$ cat src/rtl/serial_add_seq_if.sv
// Operand and result handshake bundle for the bit-serial adder.
// The DUT uses the slave modport and the operand source/result sink uses the master modport.
interface serial_add_seq_if #(
    parameter int WIDTH = 8
);
    logic             in_valid;
    logic             in_ready;
    logic [WIDTH-1:0] a;
    logic [WIDTH-1:0] b;
    logic             cin;
    logic             out_valid;
    logic             out_ready;
    logic [WIDTH-1:0] sum;
    logic             cout;
    logic             ovf;
    logic             busy;

    modport master (
        output in_valid, a, b, cin, out_ready,
        input  in_ready, out_valid, sum, cout, ovf, busy
    );

    modport slave (
        input  in_valid, a, b, cin, out_ready,
        output in_ready, out_valid, sum, cout, ovf, busy
    );
endinterface

$ cat src/rtl/serial_add_seq.sv
// Bit-serial adder, one bit per clock and LSB first; result is valid WIDTH cycles after accept.
// Holds the result in DONE until out_ready; in_valid is ignored unless the block is idle.
module serial_add_seq #(
    parameter int WIDTH = 8
) (
    input  logic            clk,
    input  logic            rst,
    serial_add_seq_if.slave bus
);
    localparam int CW = $clog2(WIDTH);
    localparam logic [CW-1:0] CNT_LAST = CW'(WIDTH - 1);
    localparam logic [CW-1:0] CNT_PREV = CW'(WIDTH - 2);

    typedef enum logic [1:0] {IDLE, RUN, DONE} state_t;

    state_t           state, state_next;
    logic [WIDTH-1:0] sa, sb, ssum;
    logic             carry, cmsb_in;
    logic [CW-1:0]    cnt;
    logic             in_ready, out_valid;
    logic             s_bit, c_bit;
    logic [1:0]       ha0, ha1;

    // Returns {carry, sum}.
    function automatic logic [1:0] half_adder(input logic x, input logic y);
        return {x & y, x ^ y};
    endfunction

    always_comb begin
        ha0   = half_adder(sa[0], sb[0]);
        ha1   = half_adder(ha0[0], carry);
        s_bit = ha1[0];
        c_bit = ha0[1] | ha1[1];
    end

    always_ff @(posedge clk) begin
        if (rst) state <= IDLE;
        else     state <= state_next;
    end

    always_comb begin
        state_next = state;
        in_ready   = 1'b0;
        out_valid  = 1'b0;
        case (state)
            IDLE: begin
                in_ready = 1'b1;
                if (bus.in_valid) state_next = RUN;
            end
            RUN: begin
                if (cnt == CNT_LAST) state_next = DONE;
            end
            DONE: begin
                out_valid = 1'b1;
                if (bus.out_ready) state_next = IDLE;
            end
            default: state_next = IDLE;
        endcase
    end

    always_ff @(posedge clk) begin
        if (rst) begin
            sa      <= '0;
            sb      <= '0;
            ssum    <= '0;
            carry   <= 1'b0;
            cmsb_in <= 1'b0;
            cnt     <= '0;
        end else begin
            case (state)
                IDLE: begin
                    if (bus.in_valid) begin
                        sa    <= bus.a;
                        sb    <= bus.b;
                        carry <= bus.cin;
                        cnt   <= '0;
                    end
                end
                RUN: begin
                    ssum  <= {s_bit, ssum[WIDTH-1:1]};
                    sa    <= {1'b0, sa[WIDTH-1:1]};
                    sb    <= {1'b0, sb[WIDTH-1:1]};
                    carry <= c_bit;
                    // Carry produced by bit WIDTH-2 is the carry into the MSB.
                    if (cnt == CNT_PREV) cmsb_in <= c_bit;
                    if (cnt != CNT_LAST) cnt <= cnt + 1'b1;
                end
                default: ;
            endcase
        end
    end

    assign bus.in_ready  = in_ready;
    assign bus.out_valid = out_valid;
    assign bus.busy      = !in_ready;
    assign bus.sum       = ssum;
    assign bus.cout      = carry;
    assign bus.ovf       = cmsb_in ^ carry;
endmodule

$ cat src/flat_wrapper.sv
// flat-port wrapper written by rule: the top's interface ports become plain ports
module serial_add_seq_flat 
#(
    parameter int WIDTH = 8
)
  (clk, rst, bus_in_valid, bus_a, bus_b, bus_cin, bus_out_ready, bus_in_ready, bus_out_valid, bus_sum, bus_cout, bus_ovf, bus_busy);
  serial_add_seq_if #(.WIDTH(WIDTH)) bus_i ();
  input  logic clk;
  input  logic rst;
  input wire logic [$bits(bus_i.in_valid)-1:0] bus_in_valid;
  input wire logic [$bits(bus_i.a)-1:0] bus_a;
  input wire logic [$bits(bus_i.b)-1:0] bus_b;
  input wire logic [$bits(bus_i.cin)-1:0] bus_cin;
  input wire logic [$bits(bus_i.out_ready)-1:0] bus_out_ready;
  output wire logic [$bits(bus_i.in_ready)-1:0] bus_in_ready;
  output wire logic [$bits(bus_i.out_valid)-1:0] bus_out_valid;
  output wire logic [$bits(bus_i.sum)-1:0] bus_sum;
  output wire logic [$bits(bus_i.cout)-1:0] bus_cout;
  output wire logic [$bits(bus_i.ovf)-1:0] bus_ovf;
  output wire logic [$bits(bus_i.busy)-1:0] bus_busy;
  assign bus_i.in_valid = bus_in_valid;
  assign bus_i.a = bus_a;
  assign bus_i.b = bus_b;
  assign bus_i.cin = bus_cin;
  assign bus_i.out_ready = bus_out_ready;
  assign bus_in_ready = bus_i.in_ready;
  assign bus_out_valid = bus_i.out_valid;
  assign bus_sum = bus_i.sum;
  assign bus_cout = bus_i.cout;
  assign bus_ovf = bus_i.ovf;
  assign bus_busy = bus_i.busy;
  serial_add_seq #(.WIDTH(WIDTH)) u_core (.clk(clk), .rst(rst), .bus(bus_i));
endmodule
$ cat config.mk
export PLATFORM = ihp-sg13g2
export DESIGN_NAME = serial_add_seq_flat
export DESIGN_NICKNAME = d
export VERILOG_FILES = /design/src/rtl/serial_add_seq_if.sv /design/src/rtl/serial_add_seq.sv /design/src/flat_wrapper.sv
export SDC_FILE = /design/constraint.sdc
export NUM_CORES = 1
export LEC_CHECK = 0
export ABC_AREA = 1
export ABC_CLOCK_PERIOD_IN_PS = 800
export BUFFER_PORTS_ARGS = -buffer_cell sg13g2_buf_2
export CAP_MARGIN = 10
export CORE_UTILIZATION = 40
export CTS_BUF_LIST = sg13g2_buf_2
export DETAILED_ROUTE_END_ITERATION = 10
export HOLD_SLACK_MARGIN = 0.05
export PLACE_DENSITY = 0.72
export SLEW_MARGIN = 20
export SYNTH_ARGS = -nofsm -noshare
export SYNTH_HDL_FRONTEND = slang
export SYNTH_SLANG_ARGS = --single-unit
$ cat constraint.sdc
create_clock -name clk -period 0.8 [get_ports clk]
set_input_delay 0.16 -clock clk [delete_from_list [all_inputs] [get_ports clk]]
set_output_delay 0.16 -clock clk [all_outputs]
set_load 0.03 [all_outputs]
==> results of run 1 <==
through the flow:
stage	setup slack (ps)	power [µW]	setup TNS [ps]
5_1_grt	-284	4030	-6380
6_report	-177	3880	-4320
3_3_place_gp	-30.5	2960	-175
4_1_cts	-103	3640	-2000
3_5_place_dp	-46.1	2980	-586
2_1_floorplan	24.7	2770	0
registers in the layout, summed over array words and instances (netlist names):
register / count
u_core.bus.cout: 1
u_core.state: 2
u_core.bus.sum: 8
u_core.sb: 8
u_core.cnt: 3
u_core.sa: 8
u_core.cmsb_in: 1
power breakdown:
| group | internal, µW | switching [µW] | total, µW |
|---|---|---|---|
| Clock | 224 | 359 | 584 |
| Sequential | 2290 | 69.4 | 2360 |
| Combinational | 492 | 442 | 934 |
| Total | 3010 | 871 | 3880 |
cell type report:
type,instances,area (µm²),area share
clock buffer,9,81.6,0.0193
clock inverter,1,5.44,0.00129
inverter,18,103,0.0244
multi-input combinational,116,1190,0.281
sequential,31,1520,0.360
tie,31,225,0.0532
timing repair buffer,82,1100,0.261
cell usage after synthesis (all sizes together), types with 2 or more instances:
cell type / number
nor2b: 15
buf: 10
a21oi: 46
nor2: 4
inv: 18
nand3: 5
xor2: 2
nand2b: 5
nand2: 13
o21ai: 25
dfrbpq: 31
cell families after synthesis:
| family | after synthesis |
|---|---|
| AOI/OAI and AO/OA | 71 |
| xor gates and xnor gates | 2 |
| buffers and inverters | 28 |
| DFF | 31 |
| other | 1 |
| and+or+nand+nor | 43 |
worst max-delay path, stage by stage, from the launching register on:
cell and delay [ps]:
dfrbpq_2 210, buf_8 80, buf_1 70, a21oi_2 140, buf_2 140, buf_8 80, o21ai_1 70, a21oi_2 60
worst max path at each step:
stage,slack (ps),to,cells past startpoint,startpoint
3_3_place_gp,-30,u_core.sb[0]$_SDFFE_PP0P_,6,bus_in_valid
3_5_place_dp,-50,u_core.sb[0]$_SDFFE_PP0P_,6,bus_in_valid
6_report,-180,u_core.sa[4]$_SDFFE_PP0P_,7,u_core.state[1]$_SDFFE_PP0P_
5_1_grt,-280,u_core.cmsb_in$_SDFFE_PP0P_,7,u_core.state[1]$_SDFFE_PP0P_
4_1_cts,-100,bus_busy,4,u_core.state[0]$_SDFFE_PP0P_
2_1_floorplan,20,u_core.state[1]$_SDFFE_PP0P_,4,u_core.state[1]$_SDFFE_PP0P_
routing by layer:
metal,part of all wire,track usage
Metal2,0.58,0.137
Metal3,0.39,0.0786
Metal5,0,0
Metal4,0.029,0
what timing repair did:
action,4_1_cts,5_1_grt
setup buffers,8,11
gates cloned,0,0
gates resized for setup,21,53
setup endpoints to repair,31,36
pin swaps,17,13
==> run metrics, run 1 <==
via count 1486; Simple-Gate Fraction of Synth Area 0.131; Site Rows 21; CTS H-tree depth 3; vias per cell 5.16; maxcap violations 0; Crit Path Class flip-flop to flip-flop; final hold vios 0; Worst Hold Launch bus_b[7]; Final min period 977 ps; Detailed Route WL 5760 µm; IO Count 34; Core Region 0.00663 mm²; clk root buf buf_2; Placer Congestion 0.519; cell area after placement 0.00349 mm²; post-synth cell types 19; main area contributors after synthesis dfrbpq_1, a21oi_1, o21ai_1; Pwr per Cell Area 916 mW/mm²; Die Area 0.0141 mm²; worst r2r src u_core.state[1]$_SDFFE_PP0P_; grt total ovfl 0; TritonCTS Buffers 9; synthesized flop and latch total 31; Worst EP required 910 ps; Skew-Pair Late Insertion Delay 240 ps; Crit. End Element flip-flop; antenna violations before repair 0; Sink Count 31; R2R setup slack -180 ps; Area Overhead vs Synth 50.3%; Top FF cell, synth dfrbpq_1; most common cell after layout, fill and taps aside buf_2; RSZ-0062 raised after global routing true; Critical R2R Capture u_core.sa[4]$_SDFFE_PP0P_; Cells after Synth 176; first-pass GRT wire length 8160 µm; Compound-Gate Fraction of Synth Area 0.231; final setup vio count 35; CP max FO 7; Clock Pin Slew Worst Setup and Hold Paths 60 ps; final non-filler cell total 288; XOR/XNOR Fraction of Synth Area 0.0103; CTS tree done; Tcrit/Tclk final 1.22; Nets 310; post-route cell area 0.00423 mm²; pins over their slew limit 0; Pre-Repair DR Iteration Count 4; FF-to-FF path depth 7; synth warn 1; clock skew after layout 8.10 ps; # fillers 330; Post-Synthesis Cell Area 0.00282 mm²; CTS max path bufs 2; Final HPWL DP 3680 µm; max-fanout violation count 0; status complete, but fails checks; mux contribution to synthesized area 0; Metal4 WL 166 µm; GRT Overall Usage 0.0522; failing checks negative setup slack; ANT nets after route 0; placed insts 259; largest net degree at the start of global routing 9; initial drt markers 81; DRC Markers 0; Max VDD drop 0.00904 V; worst hold slack 107 ps; sequential element share of the synthesized area 0.539; most frequent cells in the layout buf_2, tiehi, a21oi_1, dfrbpq_1, o21ai_1; Rel. slew slack 0.909; Syn Area/Cell 16.0 µm²; final core utilization 0.638; CP Data Arrival Time 1090 ps; post-synth top area cell dfrbpq_1; Die Span Y 119 µm; f_max 1020 MHz; n_diodes 0; largest family of logic cells by synthesized area compound AO/OA/AOI/OAI gates; Buffers on Ports 33; CP Launch Type flip-flop; Worst Hold Path Cells 3; die extent in x 119 µm; Metal2 wire length 3330 µm; DR WL Metal3 2270 µm; min-delay worst type input pin to flip-flop; Hold Path End u_core.sb[7]$_SDFFE_PP0P_; final worst slack -177 ps; static leakage 0.186 µW; worst slew pin tran 229 ps; number of global-route vias before repair 1450; Initial Util 0.425; # Taps 0; Synth top area share 0.539; WL/cell 20.0 µm; share of cells above drive strength 1 0.372; CTS Hold Buffers Added 0
Note: power is estimated with default switching activity, not from simulation.
==> run 2, diff against run 1 <==
--- a/config.mk
+++ b/config.mk
@@ -11,3 +11,3 @@
 export CAP_MARGIN = 10
-export CORE_UTILIZATION = 40
+export CORE_UTILIZATION = 51
 export CTS_BUF_LIST = sg13g2_buf_2
@@ -15,3 +15,3 @@
 export HOLD_SLACK_MARGIN = 0.05
-export PLACE_DENSITY = 0.72
+export PLACE_DENSITY = 0.87
 export SLEW_MARGIN = 20
--- a/constraint.sdc
+++ b/constraint.sdc
@@ -3,2 +3,2 @@
 set_output_delay 0.16 -clock clk [all_outputs]
-set_load 0.03 [all_outputs]
+set_load 0.01 [all_outputs]
==> run 2 against run 1 <==
  * The flow still finishes with violations (negative setup slack)
  * Worst hold slack improved by 9.9 ps
  * Combinational power fell by 14%
  * Non-clock buffer count rose by 2
  * Critical path type unchanged
  * Clock skew rose by 3.8 ps
  * Die area fell by 15%
  * First-iteration DRC count fell by 20%
  * Sequential power barely moved
  * Sequential share of layout area rose by 1.5 points
  * Register-to-register slack improved by 30 ps
  * Count of clock-buffer cells in the layout did not move
  * Core utilization rose by 13 points
  * Via count rose by 3.2%
==> run metrics, run 2 (synthesized netlist as in run 1, its figures left out) <==
status complete, but fails checks; failing checks negative setup slack; Gate power share 0.215; post-route cell area 0.00407 mm²; Initial Util 0.530; # Taps 0; WL/cell 20.7 µm; cell area after placement 0.00351 mm²; GRT Overall Usage 0.0686; Die Span Y 109 µm; Pre-Repair DR Iteration Count 4; RSZ-0062 raised after global routing true; area of the multi-input gates 0.00111 mm²; CP max FO 3; Site Rows 19; pins over their slew limit 0; vias per cell 5.29; largest net degree at the start of global routing 9; Rel. slew slack 0.932; f_max 1050 MHz; final hold vios 0; Tcrit/Tclk final 1.19; max-fanout violation count 0; clock skew after layout 11.9 ps; first-pass GRT wire length 8980 µm; # fillers 220; Clock Pin Slew Worst Setup and Hold Paths 50 ps; most frequent cells in the layout buf_2, a21oi_1, tiehi, buf_1, dfrbpq_1; final worst slack -152 ps; Final min period 952 ps; CP Data Arrival Time 1080 ps; TritonCTS Buffers 9; CTS tree done; clock power share 0.153; Crit. End Element flip-flop; DRC Markers 0; most common cell after layout, fill and taps aside buf_2; antenna violations before repair 0; Nets 312; Die Area 0.0119 mm²; Crit Path Class flip-flop to flip-flop; CP Launch Type flip-flop; final setup vio count 33; sw power 794 µW; Max VDD drop 0.00769 V; initial drt markers 65; static leakage 0.113 µW; clk root buf buf_2; via count 1533; IO Count 34; Worst EP required 920 ps; switch share 0.212; pre-CTS setup slack -162 ps; CTS H-tree depth 3; share of cells above drive strength 1 0.307; Skew-Pair Late Insertion Delay 240 ps; Placer Congestion 0.515; worst hold slack 117 ps; maxcap violations 0; worst slew pin tran 170 ps; Detailed Route WL 6000 µm; die extent in x 109 µm; FF/Latch Area 0.00153 mm²; Internal 2950 µW; Pwr per Cell Area 920 mW/mm²; Buffers on Ports 33; n_diodes 0; min-delay worst type input pin to flip-flop; Final HPWL DP 3990 µm; Sink Count 31; number of global-route vias before repair 1458; grt total ovfl 0; CTS max path bufs 2; Area Overhead vs Synth 44.7%; Flop pwr share 0.631; ANT nets after route 0; Core Region 0.00531 mm²
[run 2: final timing paths]
kind                                        from  slack [ps]  depth (start not counted)                             end
hold reg to reg   u_core.bus.sum[4]$_SDFFE_PP0P_         320                          2  u_core.bus.sum[3]$_SDFFE_PP0P_
setup reg to reg    u_core.state[1]$_SDFFE_PP0P_        -150                          8      u_core.cnt[0]$_SDFFE_PP0P_
setup / recovery    u_core.state[1]$_SDFFE_PP0P_        -150                          8      u_core.cnt[0]$_SDFFE_PP0P_
hold / removal                          bus_a[7]         120                          3       u_core.sa[7]$_SDFFE_PP0P_
[run 2: power by group through the flow]
stage          sequential (µW)  clock (µW)  combinational (µW)
2_1_floorplan             2380           0                 329
3_3_place_gp              2380           0                 523
3_5_place_dp              2390           0                 546
4_1_cts                   2360         587                 754
5_1_grt                   2380         664                 876
6_report                  2360         574                 806
[run 2: layer usage]
layer | global-route usage | vias up | wire length (µm)
Metal5 | 0 | - | 23
Metal4 | 0.000807 | 2 | 393
Metal3 | 0.0977 | 69 | 2190
Metal2 | 0.188 | 650 | 3390
Metal1 | - | 812 | -
[run 2: cell type report]
| class | count | area share |
|---|---|---|
| sequential | 31 | 0.375 |
| multi-input combinational | 116 | 0.273 |
| timing repair buffer | 84 | 0.247 |
| tie | 31 | 0.0552 |
| inverter | 18 | 0.0281 |
| clock buffer | 9 | 0.0200 |
| clock inverter | 1 | 0.00134 |
[run 2: what timing repair did]
action,CTS,global route
resized for setup,42,8
endpoints found under the hold margin,0,0
pin swaps,20,5
setup buffers,13,4
setup endpoints to repair,31,35
hold buffers,0,0
[run 2: per-stage QoR]
step / util / instances / power, µW / setup TNS [ps]
CTS: 0.754 / 286 / 3700 / -1900
global route: 0.767 / 290 / 3920 / -4810
global placement: 0.660 / 262 / 2900 / -61.0
finish: 0.767 / 290 / 3750 / -2920
detailed placement: 0.662 / 263 / 2930 / -1730
floorplan: - / 206 / 2710 / 0
[run 2: critical path, cell delays in order, from the launching register on]
cell      delay (ps)
dfrbpq_2         200
buf_1             80
nor2_2           110
buf_1            100
o21ai_1           80
buf_1            100
buf_1             70
nand2_1           30
a21oi_1           60
==> run 3, diff against run 2 <==
Settings changed: GPL_TIMING_DRIVEN set to 0.
==> run 3 against run 2 <==
  * The run still ends with negative setup slack unresolved
  * Worst hold slack got worse by 26 ps
  * Register-to-register slack hardly changed
  * Combinational power increased by 1%
  * Sequential power is essentially flat
  * Non-clock buffer count is 14 lower
  * Maximum frequency grew 1.5%
  * Critical path depth is the same
  * Cell count is 4.8% lower
  * Worst setup slack improved by 14 ps
  * Routed wire length up 5.0%
  * Design area is 0.71% lower
  * Core utilization decreased by 0.55 points
  * Largest power group unchanged
==> run metrics, run 3 (synthesized netlist as in run 1, its figures left out) <==
worst slew pin tran 180 ps; worst hold slack 91.5 ps; Placer Congestion 0.493; Pwr per Cell Area 930 mW/mm²; Worst EP required 920 ps; pins over their slew limit 0; Clock Pin Slew Worst Setup and Hold Paths 60 ps; largest net degree at the start of global routing 9; final hold vios 0; CP Data Arrival Time 1050 ps; Hold Path End u_core.sa[7]$_SDFFE_PP0P_; highest metal used Metal5; most frequent cells in the layout buf_2, tiehi, dfrbpq_1, o21ai_1, a21oi_2; clock skew after layout 9.59 ps; Metal4 WL 467 µm; # Taps 0; Initial Util 0.530; ANT nets after route 0; f_max 1070 MHz; GRT Overall Usage 0.0728; maxcap violations 0; Buffers on Ports 33; most common cell after layout, fill and taps aside buf_2; worst r2r src u_core.state[0]$_SDFFE_PP0P_; placed insts 249; Skew-Pair Late Insertion Delay 240 ps; n_diodes 0; Critical R2R Capture u_core.bus.sum[1]$_SDFFE_PP0P_; TritonCTS Buffers 9; Area Overhead vs Synth 43.6%; share of cells above drive strength 1 0.370; initial drt markers 102; number of global-route vias before repair 1551; Site Rows 19; Die Span Y 109 µm; Sink Count 31; CP Launch Type flip-flop; clk root buf buf_2; Core Region 0.00531 mm²; CTS tree done; max-fanout violation count 0; CP max FO 3; IO Count 34; CTS max path bufs 2; min-delay worst type input pin to flip-flop; Final HPWL DP 4050 µm; Power, Total 3760 µW; Rel. slew slack 0.928; RSZ-0062 raised after global routing true; die extent in x 109 µm; vias per cell 5.62; CTS H-tree depth 3; final non-filler cell total 276; pre-CTS setup slack -522 ps; WL/cell 22.8 µm; R2R setup slack -140 ps; Nets 298; Crit. End Element flip-flop; FF-to-FF path depth 8; Pre-Repair DR Iteration Count 4; Crit Path Class flip-flop to flip-flop; grt total ovfl 0; Max VDD drop 0.00599 V; final worst slack -137 ps; Tcrit/Tclk final 1.17; Detailed Route WL 6300 µm; failing checks negative setup slack; DRC Markers 0; Final min period 937 ps; Metal2 wire length 3430 µm; via count 1551; Worst Hold Path Cells 2; Die Area 0.0119 mm²; first-pass GRT wire length 9530 µm; final setup vio count 34; DR WL Metal3 2400 µm; Worst Hold Launch rst; antenna violations before repair 0; # fillers 227; static leakage 0.113 µW; status complete, but fails checks
-- run 3: changes by cell type in the layout (fill, tap and decap cells not counted), sizes merged --
cell | previous run | this run
buf | 93 | 79
-- run 3: layout make-up --
cell class	instances	area (µm²)	share of cell area
sequential	31	1530	0.377
multi-input combinational	116	1190	0.294
timing repair buffer	60	744	0.184
tie	31	225	0.0556
buffer	10	167	0.0413
inverter	18	105	0.0260
clock buffer	9	81.6	0.0202
clock inverter	1	5.44	0.00135
-- run 3: routing by layer --
layer / track usage / up-vias
Metal5: 0 / -
Metal4: 0.00646 / 2
Metal3: 0.100 / 72
Metal2: 0.199 / 692
Metal1: - / 785
-- run 3: worst max path at each step --
stage | from | end | slack, ps | cells after the start
2_1_floorplan | u_core.state[0]$_SDFFE_PP0P_ | u_core.cnt[1]$_SDFFE_PP0P_ | 40 | 6
3_3_place_gp | rst | u_core.sa[6]$_SDFFE_PP0P_ | -110 | 5
3_5_place_dp | u_core.state[0]$_SDFFE_PP0P_ | u_core.cnt[1]$_SDFFE_PP0P_ | -520 | 8
4_1_cts | u_core.state[0]$_SDFFE_PP0P_ | u_core.bus.sum[3]$_SDFFE_PP0P_ | -120 | 8
5_1_grt | u_core.state[0]$_SDFFE_PP0P_ | u_core.bus.sum[7]$_SDFFE_PP0P_ | -180 | 8
6_report | u_core.state[0]$_SDFFE_PP0P_ | u_core.bus.sum[1]$_SDFFE_PP0P_ | -140 | 8
-- run 3: timing repair --
action / 4_1_cts / 5_1_grt
setup endpoints to repair: 30 / 36
hold buffers: 0 / 0
gates resized for setup: 44 / 26
setup buffers: 12 / 8
pin swaps: 17 / 21
-- run 3: worst max-delay path: stages (launching register included) --
cell and delay (ps):
dfrbpq_2 210, inv_4 30, nor2_2 80, buf_8 100
buf_1 90, buf_8 80, inv_2 30, o21ai_1 110
a21oi_1 60
-- run 3: power by group --
| part | internal, µW | switching [µW] |
|---|---|---|
| Sequential | 2300 | 82.7 |
| Clock | 224 | 347 |
| Combinational | 421 | 394 |
-- run 3: stage by stage --
stage / util / TNS, ps / cell area, µm²
2_1_floorplan: - / 0 / 3030
3_3_place_gp: 0.628 / -1420 / 3330
3_5_place_dp: 0.641 / -10530 / 3410
4_1_cts: 0.725 / -2560 / 3850
5_1_grt: 0.762 / -4440 / 4040
6_report: 0.762 / -2880 / 4040
